--- src/rtl/ram_access_ctrl.sv ---
// ram_access_ctrl: sequences valid/ready read/write requests onto a single-port RAM.
// Define RAM_ACCESS_CTRL_INIT_EN to zero-fill the RAM after reset before accepting requests.
module ram_access_ctrl #(
  parameter int WIDTH = 8,
  parameter int DEPTH = 16,
  parameter int ADDR = $clog2(DEPTH)
) (
  input  logic             clk,
  input  logic             rst,
  input  logic             req_valid_i,
  output logic             req_ready_o,
  input  logic             req_write_i,
  input  logic [ADDR-1:0]  req_addr_i,
  input  logic [WIDTH-1:0] req_wdata_i,
  output logic             rsp_valid_o,
  input  logic             rsp_ready_i,
  output logic [WIDTH-1:0] rsp_rdata_o,
  output logic             ram_enable_o,
  output logic             ram_read_en_o,
  output logic [ADDR-1:0]  ram_address_o,
  output logic [WIDTH-1:0] ram_data_in_o,
  input  logic [WIDTH-1:0] ram_data_out_i,
  output logic             busy_o
);
`ifdef RAM_ACCESS_CTRL_INIT_EN
  typedef enum logic [2:0] {INIT, IDLE, WRITE, READ, CAPTURE, RESP} state_t;
  localparam state_t RST_STATE = INIT;
`else
  typedef enum logic [2:0] {IDLE, WRITE, READ, CAPTURE, RESP} state_t;
  localparam state_t RST_STATE = IDLE;
`endif
  localparam logic RST_BUSY = (RST_STATE != IDLE);
  state_t           state_q;
  logic             en_q, rd_q, oob_q, ready_q, busy_q, rsp_valid_q;
  logic [ADDR-1:0]  addr_q;
  logic [WIDTH-1:0] din_q, rdata_q;
  logic             in_range;
  assign in_range = 32'(req_addr_i) < DEPTH;
  always_ff @(posedge clk) begin
    if (rst) begin
      state_q     <= RST_STATE;
      en_q        <= 1'b0;
      rd_q        <= 1'b1;
      oob_q       <= 1'b0;
      ready_q     <= !RST_BUSY;
      busy_q      <= RST_BUSY;
      rsp_valid_q <= 1'b0;
      addr_q      <= '0;
      din_q       <= '0;
      rdata_q     <= '0;
    end else begin
      case (state_q)
`ifdef RAM_ACCESS_CTRL_INIT_EN
        // en_q low marks the first INIT cycle; the fill starts on the next edge
        INIT: begin
          if (!en_q) begin
            en_q   <= 1'b1;
            rd_q   <= 1'b0;
            addr_q <= '0;
            din_q  <= '0;
          end else if (addr_q == ADDR'(DEPTH - 1)) begin
            state_q <= IDLE;
            en_q    <= 1'b0;
            rd_q    <= 1'b1;
            ready_q <= 1'b1;
            busy_q  <= 1'b0;
          end else begin
            addr_q <= addr_q + 1'b1;
          end
        end
`endif
        IDLE: if (req_valid_i && ready_q) begin
          state_q <= req_write_i ? WRITE : READ;
          en_q    <= in_range;
          rd_q    <= !req_write_i;
          oob_q   <= !in_range;
          addr_q  <= req_addr_i;
          din_q   <= req_write_i ? req_wdata_i : din_q;
          ready_q <= 1'b0;
          busy_q  <= 1'b1;
        end
        WRITE: begin
          state_q <= IDLE;
          en_q    <= 1'b0;
          rd_q    <= 1'b1;
          ready_q <= 1'b1;
          busy_q  <= 1'b0;
        end
        READ: begin
          state_q <= CAPTURE;
          en_q    <= 1'b0;
        end
        CAPTURE: begin
          state_q     <= RESP;
          rsp_valid_q <= 1'b1;
          rdata_q     <= oob_q ? '0 : ram_data_out_i;
        end
        RESP: if (rsp_ready_i) begin
          state_q     <= IDLE;
          rsp_valid_q <= 1'b0;
          ready_q     <= 1'b1;
          busy_q      <= 1'b0;
        end
        default: state_q <= RST_STATE;
      endcase
    end
  end
  assign ram_enable_o  = en_q & !rst;
  assign ram_read_en_o = rd_q;
  assign ram_address_o = addr_q;
  assign ram_data_in_o = din_q;
  assign req_ready_o   = ready_q;
  assign busy_o        = busy_q;
  assign rsp_valid_o   = rsp_valid_q;
  assign rsp_rdata_o   = rdata_q;
endmodule

--- config.mk ---
export PLATFORM = asap7
export DESIGN_NAME = ram_access_ctrl
export DESIGN_NICKNAME = d
export VERILOG_FILES = /design/src/rtl/ram_access_ctrl.sv
export SDC_FILE = /design/constraint.sdc
export NUM_CORES = 1
export LEC_CHECK = 0
export ABC_AREA = 1
export BUFFER_PORTS_ARGS = -buffer_cell BUFx2_ASAP7_75t_R
export CAP_MARGIN = 20
export CORE_ASPECT_RATIO = 0.9
export CORE_UTILIZATION = 52
export CORNER = BC
export DETAILED_ROUTE_END_ITERATION = 12
export PLACE_DENSITY = 0.81
export REMOVE_ABC_BUFFERS = 1
export SYNTH_ARGS = -nofsm -noshare
export SYNTH_HDL_FRONTEND = slang
export SYNTH_SLANG_ARGS = --single-unit
--- constraint.sdc ---
# times in ps, capacitances in fF
create_clock -name clk -period 190 [get_ports clk]
set_input_delay 28.5 -clock clk [delete_from_list [all_inputs] [get_ports clk]]
set_output_delay 28.5 -clock clk [all_outputs]
set_load 10 [all_outputs]
==> summary.txt, run 1 <==
Ys flop type -> DFFHQNx1
Site Rows -> 22
Core ar. -> 39.77 µm²
CP Launch Type -> flop
Final setup violation count -> 0
Netlist cell types -> 23
H-tree lvl count -> 1
Share of the synthesized area in the top cell type -> 38.04%
HP Class -> in2reg
DP Wirelength -> 306.6 µm
Final RePlAce weighted congestion -> 0.5150
Critical setup path kind -> reg2reg
Slew at the pin with the worst max-slew slack -> 104.1 ps
PortBufs -> 49
Die ar. -> 70.99 µm²
Post_cts resized -> 0
Largest area contributor in the netlist -> DFFHQNx1
Num CTS Buffers -> 3
CP Data Required Time -> 219 ps
Die width -> 8.771 µm
Vias per cell -> 5.563
Asr flop ratio synth -> 0%
I/O Pins -> 50
Worst setup EP type -> flop
Mapped Cells -> 157
Initial Utilization -> 53.96%
Largest net degree at the start of global routing -> 18
Seq/Total Area, Yosys -> 38.04%
Total iterations of the first detailed-routing run -> 2
Final core utilization -> 65.91%
Initial DRC count -> 17
P_leak -> 14.66 nW
Die Ht -> 8.094 µm
DRT M2 WL -> 140 µm
Proportion of layout cells with a drive suffix above 1 -> 36.19%
Minimum clock period -> 173.8 ps
Root Driver -> BUFx2
Clock power share -> 15.4%
M3 WL -> 168 µm
CTS tree -> done
Worst reg-to-reg setup slack -> 16 ps
Layout area overhead -> 22.15%
Fmax -> 5.753 GHz
Top area cells in the synthesized netlist -> DFFHQNx1 38%, AOI21x1 12%, OAI21x1 11%
Mean Syn Cell Area -> 0.1367 µm²
Total number of vias -> 1413
Logic pwr share -> 37.2%
Register share of total power -> 47.4%
Global-route usage over all layers -> 6.768%
Routed WL per cell -> 1.453 µm
P_int -> 0.3347 mW
Fin nets -> 237
Post-CTS Hold Fix Bufs -> 0
Post-Route Skew -> 3.936 ps
GR Overflow Total -> 0
Netlist Area Pre-Place -> 21.46 µm²
DR WL M4 -> 45 µm
Max cap viols -> 0
Worst slack, placed -> 18.33 ps
Deepest clock path buffer count -> 2
Vias in the first global route -> 1418
Final worst path period share -> 91.48%
Power per standard cell area -> 21200 nW/µm²
Power, Total -> 0.5559 mW
Switching Share -> 39.79%
Slew Viols, Final -> 0
Antenna Violating Nets Remaining -> 0
Unrepaired setup endpoints after global routing -> no
Max transition margin -> 67.48%
Psw -> 0.2212 mW
CTS Sinks -> 28
Post-CTS Repair Setup Buffers -> 0
Synth warn -> 1
Final setup TNS -> 0 ps
Final hold viol count -> 0
Status -> completed
Final Non-Filler Cells -> 254
#FFs+latches synth -> 28
Maximum vdd drop -> 5354 µV
Residual DRC -> 0
Fin worst setup slack -> 16.19 ps
DRT Wirelength -> 369 µm
Ant diodes -> 0
Commonest cells post-synth -> 28 x DFFHQNx1, 28 x INVx1, 22 x AOI21x1
Clk slew on worst S/H paths -> 33 ps
Crit-path max FO -> 9
Placed cells -> 247
Clock Latency Late Sink -> 39 ps
CP arrival -> 203 ps
Global-route wire length before repair -> 619 µm
-- flip-flops by register name, summed over array words and instances, names as in the netlist --
register and flops:
busy_o 1, en_q 1, ram_address_o 4, ram_data_in_o 8
ram_read_en_o 1, req_ready_o 1, rsp_rdata_o 8, rsp_valid_o 1
state_q 3
-- per-layer routing --
layer / part of all wire (%) / global-route usage, % / up-vias
M7: 0 / 0 / -
M6: 0 / 0 / 0
M5: 3.8 / 2.778 / 0
M4: 12 / 4.167 / 18
M3: 46 / 12.87 / 71
M2: 38 / 13.49 / 721
M1: - / - / 603
-- placed cells by master, fill, tap and decap left out, drive strengths merged --
master  Yosys  layout
AOI211      4       4
AOI21      22      22
NAND2      10      10
NOR3        2       2
AND4        2       2
OAI21      20      20
NAND3      10      10
BUF         9      62
INV        34      34
OA21        2       2
AO21        1       1
NOR2       13      13
DFFHQN     28      28
-- cell families after synthesis --
family / Yosys count / synth area share [%]
simple gates: 37 / 20.92
compound gates: 49 / 27.45
buf+inv: 43 / 13.59
flops: 28 / 38.04
-- power groups by stage --
stage                     logic, mW  clock network, mW  registers [mW]
after detailed placement      0.207                  0           0.272
after global placement        0.204                  0           0.272
final                         0.207             0.0858           0.263
after CTS                     0.207             0.0882           0.263
after floorplan               0.153                  0           0.272
after global routing          0.215             0.0923           0.264
-- worst max-delay path, stage by stage (launching register included) --
cell	delay [ps]
DFFHQNx1	67
INVx3	18
NOR2x2	14
NAND2x2	22
BUFx6f	21
NOR2x1	8
AOI211x1	10
-- final timing paths --
path                               startpoint                            end  cells past startpoint
setup / recovery      state_q[1]$_SDFFE_PP0P_  ram_address_o[2]$_SDFFE_PP0P_                      6
hold / removal              ram_data_out_i[2]    rsp_rdata_o[2]$_SDFFE_PP0P_                      3
setup reg to reg      state_q[1]$_SDFFE_PP0P_  ram_address_o[2]$_SDFFE_PP0P_                      6
hold reg to reg   rsp_rdata_o[2]$_SDFFE_PP0P_    rsp_rdata_o[2]$_SDFFE_PP0P_                      1
-- through the flow --
stage / hold slack, ps / area [µm²]
floorplan: 23.23 / 20.27
global placement: 36.02 / 25.70
detailed placement: 36.21 / 25.70
CTS: 0.7607 / 25.92
global route: 0.6919 / 26.21
finish: 1.209 / 26.21
-- area by class of cell --
type                            instances  area, µm²
Inverter                               34      1.720
Timing Repair Buffer                   59      4.447
Sequential cell                        28      8.165
Clock buffer                            3     0.2187
Multi-Input combinational cell         86      10.38
Fill cell                             207      13.56
Tap cell                               44      1.283
No activity file was read; power rests on OpenSTA's default activity.
==> run 2, diff against run 1 <==
- CORE_UTILIZATION: 52 -> 56
- PLACE_DENSITY: 0.81 -> 0.86
- clock period: 190 -> 200 ps (I/O delays scaled with it)
==> run 2 against run 1 <==
Clock skew fell by 0.68 ps. Via count rose by 0.92%. Count of clock-buffer cells in the layout did not move. Maximum frequency shrank 4.8%. Core utilization up 3.4 points. Final cell count shrank 3.9%. Die area is 5.5% lower. Critical endpoint is now ram_address_o[0]$_SDFFE_PP0P_. Largest power group unchanged.
==> summary.txt, run 2 (synthesized netlist as in run 1, its figures left out) <==
Final setup TNS -> 0 ps (unchanged)
Vias per cell -> 5.844 (+5.1%)
Final worst path period share -> 91.31% (-0.17 points)
M3 WL -> 178 µm (+6.0%)
Commonest cells after routing, fill and taps aside -> 52 x BUFx2, 28 x INVx1, 28 x DFFHQNx1, 22 x AOI21x1, 20 x OAI21x1
Multi-input gate area -> 10.38 µm² (unchanged)
Global-route usage over all layers -> 7.013% (+0.25 points)
Capturing point of the worst reg2reg path -> ram_address_o[0]$_SDFFE_PP0P_
Largest net degree at the start of global routing -> 18 (unchanged)
Slew Viols, Final -> 0 (unchanged)
Fin worst setup slack -> 17.39 ps (+1.201 ps)
Root Driver -> BUFx2
Core ar. -> 36.74 µm² (-7.6%)
Worst Reg2Reg Path Length in Cells -> 6 (unchanged)
Die width -> 8.525 µm (-2.8%)
Fin nets -> 229 (-3.4%)
Sequential Area -> 8.165 µm² (unchanged)
Residual DRC -> 0 (unchanged)
Antenna Violating Nets Remaining -> 0 (unchanged)
Fill cell count -> 208 (+0.48%)
Initial Utilization -> 58.41% (+4.5 points)
DRT Wirelength -> 347 µm (-6.0%)
Ant diodes -> 0 (unchanged)
Unrepaired setup endpoints after global routing -> no
Vias in the first global route -> 1511 (+6.6%)
P_leak -> 13.98 nW (-4.7%)
Crit-path max FO -> 16 (+7)
Final core utilization -> 69.29% (+3.4 points)
Fmax -> 5.476 GHz (-4.8%)
Worst reg-to-reg setup slack -> 17 ps (about the same)
PortBufs -> 49 (unchanged)
Post-CTS Repair Setup Buffers -> 0 (unchanged)
Total iterations of the first detailed-routing run -> 3 (+1)
Final hold viol count -> 0 (unchanged)
Clock Latency Late Sink -> 37 ps (-2 ps)
Deepest clock path buffer count -> 2 (unchanged)
Final setup violation count -> 0 (unchanged)
Clk slew on worst S/H paths -> 31 ps (-2 ps)
Critical setup path kind -> reg2reg
Die Ht -> 7.873 µm (-2.7%)
CTS tree -> done
Worst setup EP type -> flop
Status -> completed
Post-CTS Hold Fix Bufs -> 0 (unchanged)
Worst setup path endpoint -> ram_address_o[0]$_SDFFE_PP0P_
DR WL M4 -> 28 µm (-38%)
Max cap viols -> 0 (unchanged)
CP arrival -> 209 ps (+6 ps)
Layout area overhead -> 18.61%
HP Class -> in2reg
Slew at the pin with the worst max-slew slack -> 101.8 ps (-2.212 ps)
H-tree lvl count -> 1 (unchanged)
Minimum clock period -> 182.6 ps (+8.800 ps)
Maximum vdd drop -> 6327 µV (+18%)
CP Cell Sequence -> NAND2x2, NOR2x2, NAND2x2, BUFx3, NOR2x1, AOI211x1
Slowest stage cell, crit path -> DFFHQNx1
Proportion of layout cells with a drive suffix above 1 -> 33.66% (-2.5 points)
GR Overflow Total -> 0 (unchanged)
Worst slack, placed -> 23.23 ps (+4.904 ps)
Die ar. -> 67.12 µm² (-5.5%)
Num CTS Buffers -> 3 (unchanged)
Final RePlAce weighted congestion -> 0.4973 (-3.4%)
DP Wirelength -> 296.4 µm (-3.3%)
Fin Hold WS -> 4.570 ps (+3.361 ps)
Site Rows -> 21 (-4.5%)
Most used cell along the critical path -> NAND2x2
Total number of vias -> 1426 (+0.92%)
CTS Sinks -> 28 (unchanged)
CP Launch Type -> flop
Area post-placement -> 25.24 µm² (-1.8%)
CP Data Required Time -> 226 ps (+7 ps)
Global-route wire length before repair -> 595 µm (-3.9%)
Post_cts resized -> 0 (unchanged)
Power per standard cell area -> 20400 nW/µm² (-3.8%)
Post-Route Skew -> 3.259 ps (-0.6766 ps)
DRT M2 WL -> 115 µm (-18%)
Slowest cell delay on critical path -> 67 ps (about the same)
Routed WL per cell -> 1.422 µm (-2.1%)
Crit path from -> state_q[2]$_SDFFE_PP0P_
I/O Pins -> 50 (unchanged)
Initial DRC count -> 14 (-3)
Post-route cell area -> 25.46 µm² (-2.9%)
FF-to-FF Start -> state_q[2]$_SDFFE_PP0P_
Most common cell after layout, fill and taps aside -> BUFx2
Max transition margin -> 68.18% (+0.69 points)
## run 2: changes by cell type in the layout (fill, tap and decap cells not counted), sizes merged
cell and change:
BUF -8
## run 2: stage by stage
step                      instances  power, mW
after floorplan                 148     0.4032
after global placement          241     0.4459
after detailed placement        241     0.4493
after CTS                       244     0.5233
after global routing            244     0.5347
final                           244     0.5193
## run 2: worst min-delay path by stage
stage,cells after the start,end,slack [ps],start
floorplan,1,ram_data_in_o[0]$_SDFFE_PP0P_,25,rst
global placement,1,rsp_rdata_o[6]$_SDFFE_PP0P_,36,rsp_rdata_o[6]$_SDFFE_PP0P_
detailed placement,1,rsp_rdata_o[6]$_SDFFE_PP0P_,36,rsp_rdata_o[6]$_SDFFE_PP0P_
CTS,3,rsp_rdata_o[1]$_SDFFE_PP0P_,4,ram_data_out_i[1]
global route,3,rsp_rdata_o[4]$_SDFFE_PP0P_,3,ram_data_out_i[4]
finish,3,rsp_rdata_o[4]$_SDFFE_PP0P_,5,ram_data_out_i[4]
## run 2: cell type report
cell class | count | share of cell area, %
Inverter | 34 | 6.758
Tap cell | 42 | 4.811
Multi-Input combinational cell | 86 | 40.78
Timing Repair Buffer | 51 | 14.72
Sequential cell | 28 | 32.07
Clock buffer | 3 | 0.8591
## run 2: critical path, delay by kind of cell (launching register included)
family                 cells  cell delay (ps)
AO/OA/AOI/OAI              1               11
buffers and inverters      1               28
flip-flops                 1               67
AND/OR/NAND/NOR            4               62
## run 2: metal layers
| layer | global-route usage (%) | share of wire (%) |
|---|---|---|
| M2 | 13.23 | 33 |
| M3 | 15.16 | 51 |
| M4 | 2.255 | 8.1 |
| M5 | 3.624 | 7.2 |
| M6 | 0 | 0 |
| M7 | 0 | 0 |
## run 2: power by group
| part | leakage [nW] | internal (mW) | switching, mW | total, mW |
|---|---|---|---|---|
| Clock | 0.130 | 0.0207 | 0.0590 | 0.0797 |
| Combinational | 9.32 | 0.0545 | 0.134 | 0.189 |
| Sequential | 4.52 | 0.237 | 0.0140 | 0.251 |
==> run 3, diff against run 2 <==
- ABC_AREA: 1 -> not set
- CORE_UTILIZATION: 56 -> 54
- PLACE_DENSITY: 0.86 -> 0.85
==> run 3 against run 2 <==
Combinational power decreased by 4%. First-iteration DRC count is 100% higher. Non-clock buffer count rose by 5. Critical endpoint is now ram_data_in_o[5]$_SDFFE_PP0P_. Synthesized area down 15%. Highest routed layer unchanged.
==> summary.txt, run 3 <==
Slew at the pin with the worst max-slew slack -> 38.70 ps (-63.14 ps)
Netlist Area Pre-Place -> 18.14 µm² (-15%)
Ant diodes -> 0 (unchanged)
Num CTS Buffers -> 3 (unchanged)
Max transition margin -> 87.91% (+20 points)
Final worst path period share -> 84.37% (-6.9 points)
Mean Syn Cell Area -> 0.1296 µm² (-5.2%)
P_leak -> 14.15 nW (+1.2%)
Share of the synthesized area in the top cell type -> 45.02% (+7.0 points)
DRT M2 WL -> 123 µm (+7.0%)
M3 WL -> 155 µm (-13%)
Commonest cells post-synth -> 30 x INVx1, 28 x DFFHQNx1, 24 x OA211x2
Area post-placement -> 22.29 µm² (-12%)
Clk slew on worst S/H paths -> 36 ps (+4 ps)
Ys flop type -> DFFHQNx1
Vias per cell -> 5.961 (+2.0%)
Final setup violation count -> 0 (unchanged)
Post_cts resized -> 0 (unchanged)
Initial Utilization -> 55.54% (-2.9 points)
Deepest clock path buffer count -> 2 (unchanged)
Fmax -> 5.926 GHz (+8.2%)
Worst setup EP type -> flop
DRT Wirelength -> 333 µm (-4.0%)
Crit-path max FO -> 17 (+1)
Count leader, synth -> INVx1
Netlist cell types -> 22 (-4.3%)
Global-route wire length before repair -> 562 µm (-5.5%)
Asr flop ratio synth -> 0% (unchanged)
Unrepaired setup endpoints after global routing -> no
Die width -> 8.109 µm (-4.9%)
Power per standard cell area -> 23150 nW/µm² (+13%)
Largest area contributor in the netlist -> DFFHQNx1
Site Rows -> 20 (-4.8%)
Total iterations of the first detailed-routing run -> 3 (unchanged)
CP Launch Type -> flop
Core ar. -> 32.66 µm² (-11%)
Commonest cells after routing, fill and taps aside -> 53 x BUFx2, 30 x INVx1, 28 x DFFHQNx1, 24 x OA211x2, 17 x NAND2x1
Final setup TNS -> 0 ps (unchanged)
Final RePlAce weighted congestion -> 0.4728 (-4.9%)
Top layer in use -> M5
Root Driver -> BUFx2
Max cap viols -> 0 (unchanged)
Mapped Cells -> 140 (-11%)
HP Class -> in2reg
Layout area overhead -> 24.92%
Synth warn -> 1 (unchanged)
Final Non-Filler Cells -> 231 (-5.3%)
Routed WL per cell -> 1.442 µm (+1.4%)
Total number of vias -> 1377 (-3.4%)
Placed cells -> 226 (-6.2%)
PortBufs -> 49 (unchanged)
Proportion of layout cells with a drive suffix above 1 -> 50.79% (+17 points)
Most common cell after layout, fill and taps aside -> BUFx2
CTS Sinks -> 28 (unchanged)
Die Ht -> 7.498 µm (-4.8%)
Critical setup path kind -> reg2reg
Vias in the first global route -> 1269 (-16%)
Fill cell count -> 186 (-11%)
CP arrival -> 198 ps (-10 ps)
Final hold viol count -> 0 (unchanged)
Clock Latency Late Sink -> 39 ps (+2 ps)
GR Overflow Total -> 0 (unchanged)
Initial DRC count -> 28 (+14)
Die ar. -> 60.80 µm² (-9.4%)
Global-route usage over all layers -> 7.074% (+0.061 points)
Minimum clock period -> 168.7 ps (-13.86 ps)
Top area cells in the synthesized netlist -> DFFHQNx1 45%, OA211x2 15%, NAND2x1 8.2%
Status -> completed
Power, Total -> 0.5246 mW (+1.0%)
Post-Route Skew -> 4.175 ps (+0.9162 ps)
Post-route cell area -> 22.66 µm² (-11%)
CP Data Required Time -> 230 ps (+3 ps)
Largest net degree at the start of global routing -> 24 (+6)
CTS tree -> done
Residual DRC -> 0 (unchanged)
Antenna Violating Nets Remaining -> 0 (unchanged)
DP Wirelength -> 258 µm (-13%)
Fin nets -> 217 (-5.2%)
H-tree lvl count -> 1 (unchanged)
Slew Viols, Final -> 0 (unchanged)
Fin Hold WS -> 8.739 ps (+4.169 ps)
Maximum vdd drop -> 4788 µV (-24%)
DR WL M4 -> 27 µm (-3.6%)
#FFs+latches synth -> 28 (unchanged)
Seq/Total Area, Yosys -> 45.02% (+7.0 points)
I/O Pins -> 50 (unchanged)
==> run 3: area by class of cell <==
class / instances / area (µm²) / area share (%)
Sequential cell: 28 / 8.165 / 36.04
Multi-Input combinational cell: 72 / 7.450 / 32.88
Timing Repair Buffer: 56 / 4.170 / 18.40
Inverter: 31 / 1.414 / 6.242
Clock buffer: 3 / 0.2187 / 0.9653
Clock inverter: 1 / 0.07290 / 0.3218
Tap cell: 40 / 1.166 / 5.148
==> run 3: routing by layer <==
layer	track usage, %	up-vias
M1	-	557
M3	13.32	80
M7	0	-
M4	2.102	32
M2	15.28	708
M5	4.255	0
M6	0	0
==> run 3: power breakdown <==
group | internal (mW) | leakage, nW | switching [mW]
Combinational | 0.0692 | 9.46 | 0.112
Clock | 0.0238 | 0.179 | 0.0655
Sequential | 0.242 | 4.51 | 0.0128
Total | 0.335 | 14.1 | 0.190
==> run 3: through the flow <==
step	util (%)	worst slack, ps
4_1_cts	69.38	32.26
2_1_floorplan	-	6.681
6_report	69.38	31.25
5_1_grt	69.38	26.44
3_3_place_gp	68.26	38.32
3_5_place_dp	68.26	33.87
==> run 3: final timing paths <==
kind                                               start                            end  slack, ps  cells after the start
worst min register to register  rsp_valid_o$_SDFFE_PP0P_       rsp_valid_o$_SDFFE_PP0P_         47                      2
worst max-delay path             state_q[1]$_SDFFE_PP0P_  ram_data_in_o[5]$_SDFFE_PP0P_         31                      5
worst max register to register   state_q[1]$_SDFFE_PP0P_  ram_data_in_o[5]$_SDFFE_PP0P_         31                      5
worst min-delay path                      req_wdata_i[6]  ram_data_in_o[6]$_SDFFE_PP0P_          9                      2
==> run 3: worst max-delay path, cell delays in order, from the launching register on <==
cell      delay (ps)
DFFHQNx1          50
NAND2x2           15
OR5x1             34
BUFx3             24
NAND2x1           12
OA211x2           21
==> run 3: repair_timing <==
item	CTS	global route
hold endpoints to repair	1	0
setup buffers	0	0
hold buffers	1	0
==> run 3: kinds of logic (layout without fill, tap and decap cells) <==
group / Yosys count / count (layout) / share of synthesized area, %
buffers and inverters: 40 / 91 / 13.91
AND/OR/NAND/NOR: 34 / 34 / 17.52
flip-flops: 28 / 28 / 45.02
AO/OA/AOI/OAI: 38 / 38 / 23.55
